[config.mk]
export PLATFORM = asap7
export DESIGN_NAME = matrix_ls_fifo
export DESIGN_NICKNAME = d
export VERILOG_FILES = /design/src/rtl/matrix_ls_fifo_pkg.sv /design/src/rtl/matrix_ls_fifo.sv
export SDC_FILE = /design/constraint.sdc
export NUM_CORES = 1
export LEC_CHECK = 0
export CORE_MARGIN = 1.5
export CORE_UTILIZATION = 55
export CORNER = BC
export DETAILED_ROUTE_END_ITERATION = 7
export DONT_BUFFER_PORTS = 1
export MAX_ROUTING_LAYER = M5
export PLACE_DENSITY = 0.78
export SLEW_MARGIN = 10
export SYNTH_ARGS = -nofsm -noshare
export SYNTH_HDL_FRONTEND = slang
export SYNTH_SLANG_ARGS = --single-unit
[constraint.sdc]
# times in ps, capacitances in fF
create_clock -name CLK -period 190 [get_ports CLK]
set_input_delay 19 -clock CLK [delete_from_list [all_inputs] [get_ports CLK]]
set_output_delay 19 -clock CLK [all_outputs]
set_load 5 [all_outputs]
[src/rtl/matrix_ls_fifo_pkg.sv]
// Shared types for the matrix load/store request buffer.
// Holds the request entry layout produced by the matrix LS functional unit
// and the default buffer depth used by the top level.
package matrix_ls_fifo_pkg;

  // Default number of buffered matrix LS requests.
  localparam int MATLS_FIFO_DEPTH = 8;

  // Matrix register index and address widths.
  localparam int MATBITS_W = 3;
  localparam int WORD_W    = 32;

  typedef logic [MATBITS_W-1:0] matbits_t;
  typedef logic [WORD_W-1:0]    word_t;

  // Direction of a matrix memory request.
  typedef enum logic {
    M_LOAD  = 1'b0,
    M_STORE = 1'b1
  } matrix_mem_t;

  // One request as issued by the matrix LS unit toward the scratchpad.
  typedef struct packed {
    matrix_mem_t ls;
    matbits_t    rd;
    word_t       addr;
  } instrFIFO_t;

  localparam int INSTR_FIFO_W = $bits(instrFIFO_t);

  // Pointer width for a circular buffer of the given depth: one extra MSB
  // separates the "wrapped once more" full case from the empty case.
  function automatic int ptr_width(input int depth);
    return $clog2(depth) + 1;
  endfunction

endpackage

[src/rtl/matrix_ls_fifo.sv]
// In-order request buffer between the matrix LS functional unit and the
// scratchpad request port. Circular storage with first-word fall-through
// from registered pointers; status outputs depend only on registers.
//
// Handshake: the head entry transfers to the scratchpad on a rising edge
// where sp_valid && sp_ready; sp_entry is held stable while sp_valid is
// high and sp_ready is low (flush excepted). On the producer side there is
// no ready signal: the producer samples full before raising push, and a
// push seen while full is dropped and recorded in the sticky overflow flag.
module matrix_ls_fifo
  import matrix_ls_fifo_pkg::*;
#(
  parameter int DEPTH = MATLS_FIFO_DEPTH
) (
  input  logic                   CLK,
  input  logic                   RST,
  input  logic                   flush,
  input  logic                   push,
  input  instrFIFO_t             push_entry,
  output logic                   full,
  output logic                   sp_valid,
  output instrFIFO_t             sp_entry,
  input  logic                   sp_ready,
  output logic [$clog2(DEPTH):0] count,
  output logic                   overflow
);

  localparam int AW = $clog2(DEPTH);
  localparam int PW = ptr_width(DEPTH);

  localparam logic [PW-1:0] PTR_ONE = PW'(1);
  localparam logic [PW-1:0] DEPTH_P = PW'(DEPTH);

  logic [PW-1:0] wptr_q, wptr_d;
  logic [PW-1:0] rptr_q, rptr_d;
  logic [PW-1:0] count_q, count_d;
  logic          overflow_q, overflow_d;

  instrFIFO_t    mem [DEPTH];

  logic          push_ok;
  logic          pop_ok;

  // Status and head entry, all taken from registered state.
  always_comb begin
    full     = (count_q == DEPTH_P);
    sp_valid = (count_q != '0);
    count    = count_q;
    overflow = overflow_q;
    sp_entry = '0;
    if (sp_valid) begin
      sp_entry = mem[rptr_q[AW-1:0]];
    end
  end

  // Accepted transfers: a full buffer refuses a push even when the head is
  // leaving in the same cycle, so no slot is reused within one edge.
  always_comb begin
    push_ok = push && !full;
    pop_ok  = sp_valid && sp_ready;
  end

  // Next pointer/occupancy state; flush outranks both push and pop but
  // leaves the overflow history intact.
  always_comb begin
    wptr_d     = wptr_q;
    rptr_d     = rptr_q;
    overflow_d = overflow_q | (push && full);
    if (flush) begin
      wptr_d = '0;
      rptr_d = '0;
    end else begin
      if (push_ok) begin
        wptr_d = wptr_q + PTR_ONE;
      end
      if (pop_ok) begin
        rptr_d = rptr_q + PTR_ONE;
      end
    end
    count_d = wptr_d - rptr_d;
  end

  // Pointer, occupancy and sticky overflow registers.
  always_ff @(posedge CLK or posedge RST) begin
    if (RST) begin
      wptr_q     <= '0;
      rptr_q     <= '0;
      count_q    <= '0;
      overflow_q <= 1'b0;
    end else begin
      wptr_q     <= wptr_d;
      rptr_q     <= rptr_d;
      count_q    <= count_d;
      overflow_q <= overflow_d;
    end
  end

  // Entry storage; contents are never visible while empty, so no reset.
  always_ff @(posedge CLK) begin
    if (push_ok && !flush) begin
      mem[wptr_q[AW-1:0]] <= push_entry;
    end
  end

endmodule

# Word-level counts from Yosys, hierarchy flattened
# Memories as Yosys holds them, arrays and structs flattened.
# Index checks and enable logic that the tools add are counted.
[op_classes]
add_sub_neg = 3
mul = 0
div = 0
magnitude_cmp = 0
eq_ne = 1
shifts = 0
n_mux = 7
bitwise_logic = 1
reduce_logical = 7
[op_table]
columns = ["op", "n"]
rows = [
  ["2-to-1 mux 36 bit", 1],
  ["2-to-1 mux 4 bit", 4],
  ["adder 4 x 1 -> 4 bit (second input constant)", 2],
  ["equality test 4 bit (second input constant)", 1],
  ["logical AND 1 bit", 4],
  ["nonzero test 4 bit", 1],
  ["subtractor 4 bit", 1],
  ["zero test 1 bit", 2],
  ["2-to-1 mux 1 bit", 2],
  ["bitwise OR 1 bit", 1],
]
[totals]
reg_bits = 13
latchBits = 0
mem_bits_rw = 288
rom_bits = 0
in_bits = 41
wordCells = 24
n_memories = 1
[mem_list]
columns = ["name", "depth", "word_bits", "rd", "rd_ports_with_merged_regs", "wr", "line_no", "rtl"]
rows = [
  ["mem", 8, 36, 1, 0, 1, "matrix_ls_fifo.sv:39", "instrFIFO_t mem [DEPTH];"],
]

# Depth between registers and ports, before layout
# Gate-level depths: netlist of run 1.
[logic_depth]
depth_word = 6
depth_mapped = 8
mapped_depth_nobuf = 6

# Worst setup path before layout of run 1
# OpenSTA, ideal clock, no wires.
[synth_path]
kind = "reg-to-reg"
start = "register count_q[2] (netlist: count[2])"
end = "memory mem[1][22] (netlist name)"
arrival_ps = 194.9
slack_ps = -19.9
path_stages_with_launch = 8
synth_period_minus_slack_ps = 209.9
path_cell_list = "DFFASRHQNx1 -> NAND3x2 -> OA211x2 -> AND2x4 -> AND3x2 -> BUFx12f -> BUFx3 -> AO21x2"
[synth_between]
elab_chain_cells = 6
[synth_lines]
columns = ["item", "line_no", "rtl"]
rows = [
  ["from (decl)", "matrix_ls_fifo.sv:36", "logic [PW-1:0] count_q, count_d;"],
  ["from (signal assigned)", "matrix_ls_fifo.sv:93", "count_q <= count_d;"],
  ["equality test 4 bit", "matrix_ls_fifo.sv:46", "full = (count_q == DEPTH_P);"],
  ["zero test 1 bit", "matrix_ls_fifo.sv:59", "push_ok = push && !full;"],
  ["logical AND 1 bit", "matrix_ls_fifo.sv:59", ""],
  ["logical AND 1 bit", "matrix_ls_fifo.sv:100", "if (push_ok && !flush) begin"],
  ["2-to-1 mux 1 bit", "matrix_ls_fifo.sv:100", ""],
  ["2-to-1 mux 1 bit (not written as such)", "matrix_ls_fifo.sv:101", "mem[wptr_q[AW-1:0]] <= push_entry;"],
  ["to (decl)", "matrix_ls_fifo.sv:39", ""],
]
# No other way between the ends.

==> results of run 1 <==
-- registers in the layout, summed over array words and instances (netlist names) --
name,cells
count,4
mem,288
overflow,1
rptr_q,4
wptr_q,4
-- tightest hold or removal path, stage by stage --
cell and delay (ps):
BUFx2 10, BUFx2 12, BUFx2 12, INVx1 5
BUFx2 12, BUFx2 26
-- layer usage --
| layer | up-vias | share of wire [%] | GRT usage (%) |
|---|---|---|---|
| M5 | 0 | 2.1 | 1.87 |
| M7 | - | 0 | - |
| M1 | 5956 | - | - |
| M6 | 0 | 0 | - |
| M4 | 145 | 14 | 3.23 |
| M3 | 1362 | 51 | 26.6 |
| M2 | 8844 | 33 | 30.0 |
-- final timing paths --
kind	startpoint	endpoint	depth (start not counted)
worst max-delay path	rptr_q[0]	sp_entry[34]	7
worst min-delay path	RST	rptr_q[3]	6
worst max register to register	count[2]	mem[5][18]	8
worst min register to register	mem[1][31]	mem[1][31]	3
max in group asynchronous	RST	wptr_q[1]	6
min in group CLK	push	overflow	5
-- synth_stat cells, drive strengths merged, types with 7 or more instances --
master     count
OA211        146
AND2           7
OA21          39
AO21         288
INV          162
DFFASRHQN     13
OR3           72
XNOR2          7
NOR2         257
DFFHQN       288
BUF          129
NAND2        147
AND3          45
-- where the power goes --
part           internal, W  switching [W]  total (W)  leakage (nW)
combinational      0.00309        0.00249    0.00557           162
clock              0.00107       0.000873    0.00194          6.93
sequential         0.00382       0.000884    0.00471          42.5
-- kinds of logic (layout without fill, tap and decap cells) --
group	count (synthesis)	count (layout)	share of synthesized area (%)
and+or+nand+nor	535	543	22.8
AOI/OAI and AO/OA	482	482	23.5
DFF	301	301	42.9
xor gates and xnor gates	9	9	0.703
adders and majority gates	1	1	0.0984
buffers and inverters	291	599	10.0
other	1	13	0.0211
-- metrics by stage --
step / TNS, ps / worst slack (ps) / cell area, µm²
final: -11517 / -89.5 / 272
after global routing: -12829 / -95.2 / 272
after CTS: -9051 / -82.0 / 264
after detailed placement: -4959 / -23.3 / 213
after global placement: -3862 / -20.4 / 213
after floorplan: -2734 / -13.8 / 215
-- cell type report --
cell class	instances	area, µm²	area share [%]
tie cells	13	0.569	0.209
inverters	162	7.20	2.65
clock buffers	61	8.44	3.10
multi-input cells	1035	115	42.1
flip-flops and latches	301	88.9	32.7
well taps	142	4.14	1.52
repair buffers	376	48.2	17.7
-- timing repair --
item,4_1_cts,5_1_grt
hold buffers,161,1
gates cloned,70,7
pin swaps,54,14
gates resized for setup,360,148
setup buffers,43,23
hold endpoints to repair,314,1
endpoints found under the setup margin,329,336
==> reports/results.ini, run 1 <==
[finish]
areaGrowthSynthToFinish_pct = 31.2
final_common_cell = DFFHQNx1
num_antenna_cells = 0
fin_nets = 1967
fill_cells = 1414
drive_gt1_share_pct = 51.4
final_cell_mix = 288 x DFFHQNx1, 220 x NOR2x2, 213 x AO21x1
post-route-util_pct = 73.2
stdcell_count = 2090

[cts]
cts_tree = built
cts.clk_slew.worst_paths_ps = 12
cts_max_level = 2
clk_latency_ps = 71
numCtsBuffers = 36
clock-root-buffer = BUFx4
clkSinkCount = 301
cts_max_path_buffers = 3

[synthesis]
yosys-top-cells-area = DFFHQNx1 40%, NOR2x1 11%, AO21x1 9.0%, OA211x2 8.2%, NAND2x1 6.2%
ys_warn_count = 1
ys_ff_latch = 301
post-synth-top-area-fraction_pct = 40.5
ys_seq_area_share_pct = 42.9
ys.flop_type = DFFHQNx1
syn_area_per_cell_um2 = 0.128
async_flop_share_pct = 4.32
netlist_area_um2 = 207
yosys.area.top_type = DFFHQNx1
syn_inst = 1620
yosysUniqueCellTypes = 37

[timing]
finalCriticalPeriod_ps = 279
holdWs_ps = 3.58
worst_slew_pin_slew_ps = 110
hold_viol = 0
grt_setup_unrepaired = yes
post-route-period-util_pct = 147
setup_violations = 332
fmax_mhz = 3580
clock_skew_ps = 5.18
maxSlewViolCount = 0
relSlewSlack_pct = 65.7
layout_setup_ws_ps = -89.5

[drt]
detail-route-antenna-nets = 0
finalWirelength_mm = 5.73
num_vias = 16300
viasPerCell = 7.80
first_iter_violations = 313
wl_m2_mm = 1.90
drc_errors = 0
m3_wirelength_mm = 2.90
dr_wl_m4_um = 816
routedWlPerCell_um = 2.74
dr.pass1.iters = 6

[worst_setup_path]
arrival_ps = 260
worstSetupStartpointType = register
path_cells = BUFx6f -> BUFx12f -> BUFx12f -> NAND2x1 -> OA211x2 -> OR3x1 -> AND3x4
crit_slowest_cell = DFFASRHQNx1
required_ps = 171
r2r_slack_ps = -41
cp_max_fo = 10
cpLargestDelayFamily = buffers and inverters
slowest_delay_ps = 43
end_kind = output port
path_buf_inv = 3
crit_top_cell = BUFx12f
worstSetupPathType = reg2out

[placement]
placed_cells = 1743
io_buffers = 0
dp_hpwl_mm = 2.68
gp_congestion = 0.598

[power_and_ir_drop]
peakVddDrop_v = 0.0127
leakagePower_nw = 212
powerDensity_nw_per_um2 = 44900
power_w = 0.0122

[worst_hold_path]
hp-class = in2async

[flow_run]
drv_cap = 0

[run_status]
failed_checks = setup timing
run_status = complete, but fails checks

[global_routing]
grt_pass1_wl_mm = 8.23
grt_remaining_overflow = 0
track_usage_pct = 16.6
grt_max_degree = 37
grt_pass1_vias = 14700

[floorplan]
die_x_um = 22.4
start_util_pct = 55.8
die_area_um2 = 503
fp.coreArea_um2 = 372
pin_count = 84
rows = 71
die_y_um = 22.4

(Power assumes the default switching activity.)
==> inputs of run 2 (changes only) <==
--- a/config.mk
+++ b/config.mk
@@ -5,13 +5,13 @@
 export SDC_FILE = /design/constraint.sdc
 export NUM_CORES = 1
 export LEC_CHECK = 0
-export CORE_MARGIN = 1.5
-export CORE_UTILIZATION = 55
+export CORE_MARGIN = 0.75
+export CORE_UTILIZATION = 45
 export CORNER = BC
 export DETAILED_ROUTE_END_ITERATION = 7
 export DONT_BUFFER_PORTS = 1
 export MAX_ROUTING_LAYER = M5
-export PLACE_DENSITY = 0.78
+export PLACE_DENSITY = 0.66
 export SLEW_MARGIN = 10
 export SYNTH_ARGS = -nofsm -noshare
 export SYNTH_HDL_FRONTEND = slang
==> run 2 against run 1 <==
The flow still finishes with violations (setup timing). Non-clock buffer count down 16. Sequential share of layout area grew 0.78 points. Die area grew 5.0%. Largest power group unchanged. Utilization shrank 15 points. Clock power fell by 9%. Maximum frequency increased by 1.7%. Register-to-register slack better by 9 ps. Count of clock-buffer cells in the layout is 34 lower. Critical path type unchanged. Setup slack improved by 4.6 ps.
==> reports/results.ini, run 2 (synthesis results as in run 1) <==
[drt]
routedWlPerCell_um = 2.31
detail-route-antenna-nets = 0
drc_errors = 0
num_vias = 14800
finalWirelength_mm = 4.74
dr.pass1.iters = 4
viasPerCell = 7.20
first_iter_violations = 342

[cts]
clock-root-buffer = BUFx8
cts_max_level = 1
cts.clk_slew.worst_paths_ps = 16
clkSinkCount = 301
clk_latency_ps = 69
numCtsBuffers = 17
cts_max_path_buffers = 3
cts_tree = built

[timing]
layout_setup_ws_ps = -84.8
fmax_mhz = 3640
relSlewSlack_pct = 71.5
holdWs_ps = 4.00
maxSlewViolCount = 0
finalCriticalPeriod_ps = 275
setup_violations = 332
grt_setup_unrepaired = yes
worst_slew_pin_slew_ps = 91.2
post-route-period-util_pct = 145
hold_viol = 0
clock_skew_ps = 9.11

[worst_setup_path]
required_ps = 171
r2r_start = count[0]
worstSetupPathType = reg2out
reg2reg_depth = 9
r2r_slack_ps = -32
arrival_ps = 256
r2r-end = mem[5][6]
worstSetupStartpointType = register
end_kind = output port
critPathLaunch = rptr_q[0]
cp_max_fo = 15

[finish]
num_antenna_cells = 0
fin_nets = 1928
areaGrowthSynthToFinish_pct = 28.1
drive_gt1_share_pct = 48.6
largest_reg_flops = 288
final_common_cell = DFFHQNx1
post-route-util_pct = 58.1
final_cell_mix = 288 x DFFHQNx1, 213 x AO21x1, 195 x NOR2x2

[run_status]
run_status = complete, but fails checks
failed_checks = setup timing

[floorplan]
rows = 79
die_x_um = 23.0
pin_count = 84
start_util_pct = 45.3
die_y_um = 23.0
die_area_um2 = 527
fp.coreArea_um2 = 457

[worst_hold_path]
hp-class = in2reg
worstHoldStart = push
hold_depth = 4
hold_path_end = wptr_q[3]

[placement]
io_buffers = 0
dp_hpwl_mm = 2.73
gp_congestion = 0.580

[global_routing]
grt_pass1_wl_mm = 7.02
grt_max_degree = 37
grt_remaining_overflow = 0
grt_pass1_vias = 13100
track_usage_pct = 13.2

[power_and_ir_drop]
peakVddDrop_v = 0.0158
leakagePower_nw = 205
powerDensity_nw_per_um2 = 44300

[flow_run]
drv_cap = 0

==> run 2: what timing repair did <==
item / 4_1_cts / 5_1_grt
hold buffers: 160 / 0
endpoints found under the setup margin: 326 / 335
pin swaps: 23 / 18
setup buffers: 26 / 23
gates resized for setup: 219 / 183
cloned: 31 / 19
endpoints found under the hold margin: 314 / 0
==> run 2: final cells by class <==
cell class	instances	area, µm²
sequential	301	88.9
multi-input combinational	1031	112
tie	13	0.569
timing repair buffer	360	46.0
clock inverter	3	0.539
tap	158	4.61
inverter	162	7.16
clock buffer	27	6.20
fill	2127	192
==> run 2: layer usage <==
layer  track usage [%]  vias up  wire [µm]
M4                1.86       84        366
M6                   -        0          0
M3                21.3      666       2400
M1                   -     5862          -
M5                1.24        0         66
M7                   -        -          0
M2                24.8     8188       1910
==> run 2: through the flow <==
stage / TNS (ps) / cell area [µm²] / instances / power [W] / setup WS, ps
floorplan: -2734 / 215 / 1632 / 0.00864 / -13.8
global placement: -4616 / 216 / 1772 / 0.00901 / -23.1
detailed placement: -5298 / 216 / 1772 / 0.00905 / -25.8
CTS: -7674 / 252 / 2019 / 0.0115 / -81.3
global route: -11050 / 266 / 2055 / 0.0121 / -91.3
finish: -8557 / 266 / 2055 / 0.0118 / -84.8
==> run 2: worst max-delay path by stage <==
stage                   endpoint  slack (ps)  cells past startpoint
finish              sp_entry[22]         -85                      7
global route        sp_entry[27]         -91                      7
CTS                 sp_entry[21]         -81                      7
detailed placement    mem[4][30]         -26                      7
global placement      mem[1][30]         -23                      7
floorplan              mem[1][0]         -14                      8
==> run 2: worst max-delay path, cell delays in order, from the launching register on <==
cell	delay, ps
DFFASRHQNx1	42
BUFx6f	17
BUFx12f	16
BUFx12f	20
NAND2x1	6
OA211x2	26
OR3x1	23
AND3x4	24
==> run 2: power breakdown <==
group          total [W]  switching [W]  internal (W)
Combinational    0.00534        0.00234       0.00300
Clock            0.00176       0.000859      0.000901
Sequential       0.00465       0.000841       0.00381
Total             0.0118        0.00404       0.00772
==> inputs of run 3 (changes only) <==
--- a/config.mk
+++ b/config.mk
@@ -11,7 +11,8 @@
 export DETAILED_ROUTE_END_ITERATION = 7
 export DONT_BUFFER_PORTS = 1
 export MAX_ROUTING_LAYER = M5
-export PLACE_DENSITY = 0.66
+export PLACE_DENSITY = 0.64
+export REMOVE_ABC_BUFFERS = 1
 export SLEW_MARGIN = 10
 export SYNTH_ARGS = -nofsm -noshare
 export SYNTH_HDL_FRONTEND = slang
==> constraint.sdc (replaced) <==
# times in ps, capacitances in fF
create_clock -name CLK -period 320 [get_ports CLK]
set_input_delay 32 -clock CLK [delete_from_list [all_inputs] [get_ports CLK]]
set_output_delay 32 -clock CLK [all_outputs]
set_load 5 [all_outputs]
==> run 3 against run 2 <==
The flow now finishes without violations. Clock skew fell by 1.6 ps. Wire length fell by 12%. Sequential power fell by 43%. Largest cell class unchanged.
==> reports/results.ini, run 3 (synthesis results as in run 1) <==
[timing]
worst_slew_pin_slew_ps = 108
layout_setup_ws_ps = 7.04
clock_skew_ps = 7.50
grt_setup_unrepaired = yes
relSlewSlack_pct = 66.2
finalCriticalPeriod_ps = 313
setup_violations = 0
fin_tns_setup_ps = 0
post-route-period-util_pct = 97.8
fmax_mhz = 3200
hold_viol = 0
maxSlewViolCount = 0

[drt]
dr.pass1.iters = 3
drc_errors = 0
finalWirelength_mm = 4.19
dr_wl_m4_um = 322
num_vias = 13800
viasPerCell = 7.17
detail-route-antenna-nets = 0
routedWlPerCell_um = 2.18
m3_wirelength_mm = 2.05
first_iter_violations = 218
wl_m2_mm = 1.75
highest_layer = M5

[finish]
final_cell_mix = 288 x DFFHQNx1, 257 x NOR2x1, 213 x AO21x1
post-route-util_pct = 49.3
fin_nets = 1793
largest_reg_flops = 288
stdcell_count = 1921
final_common_cell = DFFHQNx1
fill_cells = 2347
num_antenna_cells = 0
areaGrowthSynthToFinish_pct = 8.75
drive_gt1_share_pct = 31.4

[floorplan]
start_util_pct = 45.3
fp.coreArea_um2 = 457
pin_count = 84
die_area_um2 = 527
die_x_um = 23.0
die_y_um = 23.0
rows = 79

[worst_setup_path]
worstSetupPathType = reg2out
required_ps = 288
end_kind = output port
cp_max_fo = 58
arrival_ps = 281
worstSetupStartpointType = register

[cts]
cts_tree = built
cts_max_level = 1
numCtsBuffers = 18
cts_max_path_buffers = 3
clkSinkCount = 301
clk_latency_ps = 68
cts.clk_slew.worst_paths_ps = 16
clock-root-buffer = BUFx8

[placement]
dp_hpwl_mm = 2.46
placed_cells = 1701
dpl_worst_slack_ps = 56.3
io_buffers = 0
gp_congestion = 0.556

[power_and_ir_drop]
peakVddDrop_v = 0.0125
leakagePower_nw = 149
power_w = 0.00643
powerDensity_nw_per_um2 = 28500

[global_routing]
grt_max_degree = 75
track_usage_pct = 12.3
grt_pass1_wl_mm = 6.52
grt_pass1_vias = 12600
grt_remaining_overflow = 0

[run_status]
run_status = completed

[worst_hold_path]
hp-class = in2reg

[flow_run]
drv_cap = 0

run 3: cell count changes in the layout (fill, tap and decap cells not counted), sizes merged:
cell and change:
BUF -134, AND3 -4, INV +4
run 3: layer usage:
metal,vias to the layer above,GRT usage (%)
M1,5584,-
M2,7583,22.4
M3,531,19.8
M4,73,1.97
M5,0,1.42
M6,0,-
M7,-,-
run 3: worst paths after layout:
| kind | from | depth (start not counted) | slack (ps) | endpoint |
|---|---|---|---|---|
| max in group asynchronous | RST | 5 | 295 | count[2] |
| worst min register to register | mem[3][19] | 2 | 50 | mem[3][19] |
| worst min-delay path | push_entry[35] | 3 | 3 | mem[3][35] |
| min in group asynchronous | RST | 5 | 8 | wptr_q[2] |
| worst max-delay path | rptr_q[0] | 6 | 7 | sp_entry[16] |
| worst max register to register | count[1] | 8 | 45 | mem[1][33] |
run 3: worst max-delay path: stages, from the launching register on:
cell	delay (ps)
DFFASRHQNx1	54
BUFx3	20
BUFx6f	19
NAND2x1	24
OA211x2	23
OR3x1	12
AND3x1	31
run 3: cell type report:
| type | count | area, µm² | area share [%] |
|---|---|---|---|
| clock buffers | 25 | 7.07 | 3.14 |
| clock inverters | 7 | 0.948 | 0.420 |
| inverters | 162 | 7.12 | 3.16 |
| multi-input cells | 1027 | 97.8 | 43.4 |
| flip-flops and latches | 301 | 88.9 | 39.4 |
| well taps | 158 | 4.61 | 2.04 |
| tie cells | 13 | 0.569 | 0.252 |
| repair buffers | 228 | 18.5 | 8.20 |
run 3: power by group:
part | switching [W] | internal (W) | leakage (nW)
sequential | 0.000376 | 0.00226 | 42.5
combinational | 0.00125 | 0.00134 | 98.5
clock | 0.000549 | 0.000641 | 7.68
total | 0.00218 | 0.00425 | 149
run 3: metrics by stage:
stage	hold slack, ps	area [µm²]
after floorplan	29.9	194
after detailed placement	32.5	204
after global placement	32.2	204
final	3.14	226
after global routing	0.427	226
after CTS	0.0201	225
run 3: what timing repair did:
action	4_1_cts	5_1_grt
resized for setup	0	6
endpoints found under the hold margin	313	7
hold buffers	183	4
setup buffers	0	1
setup endpoints to repair	0	10
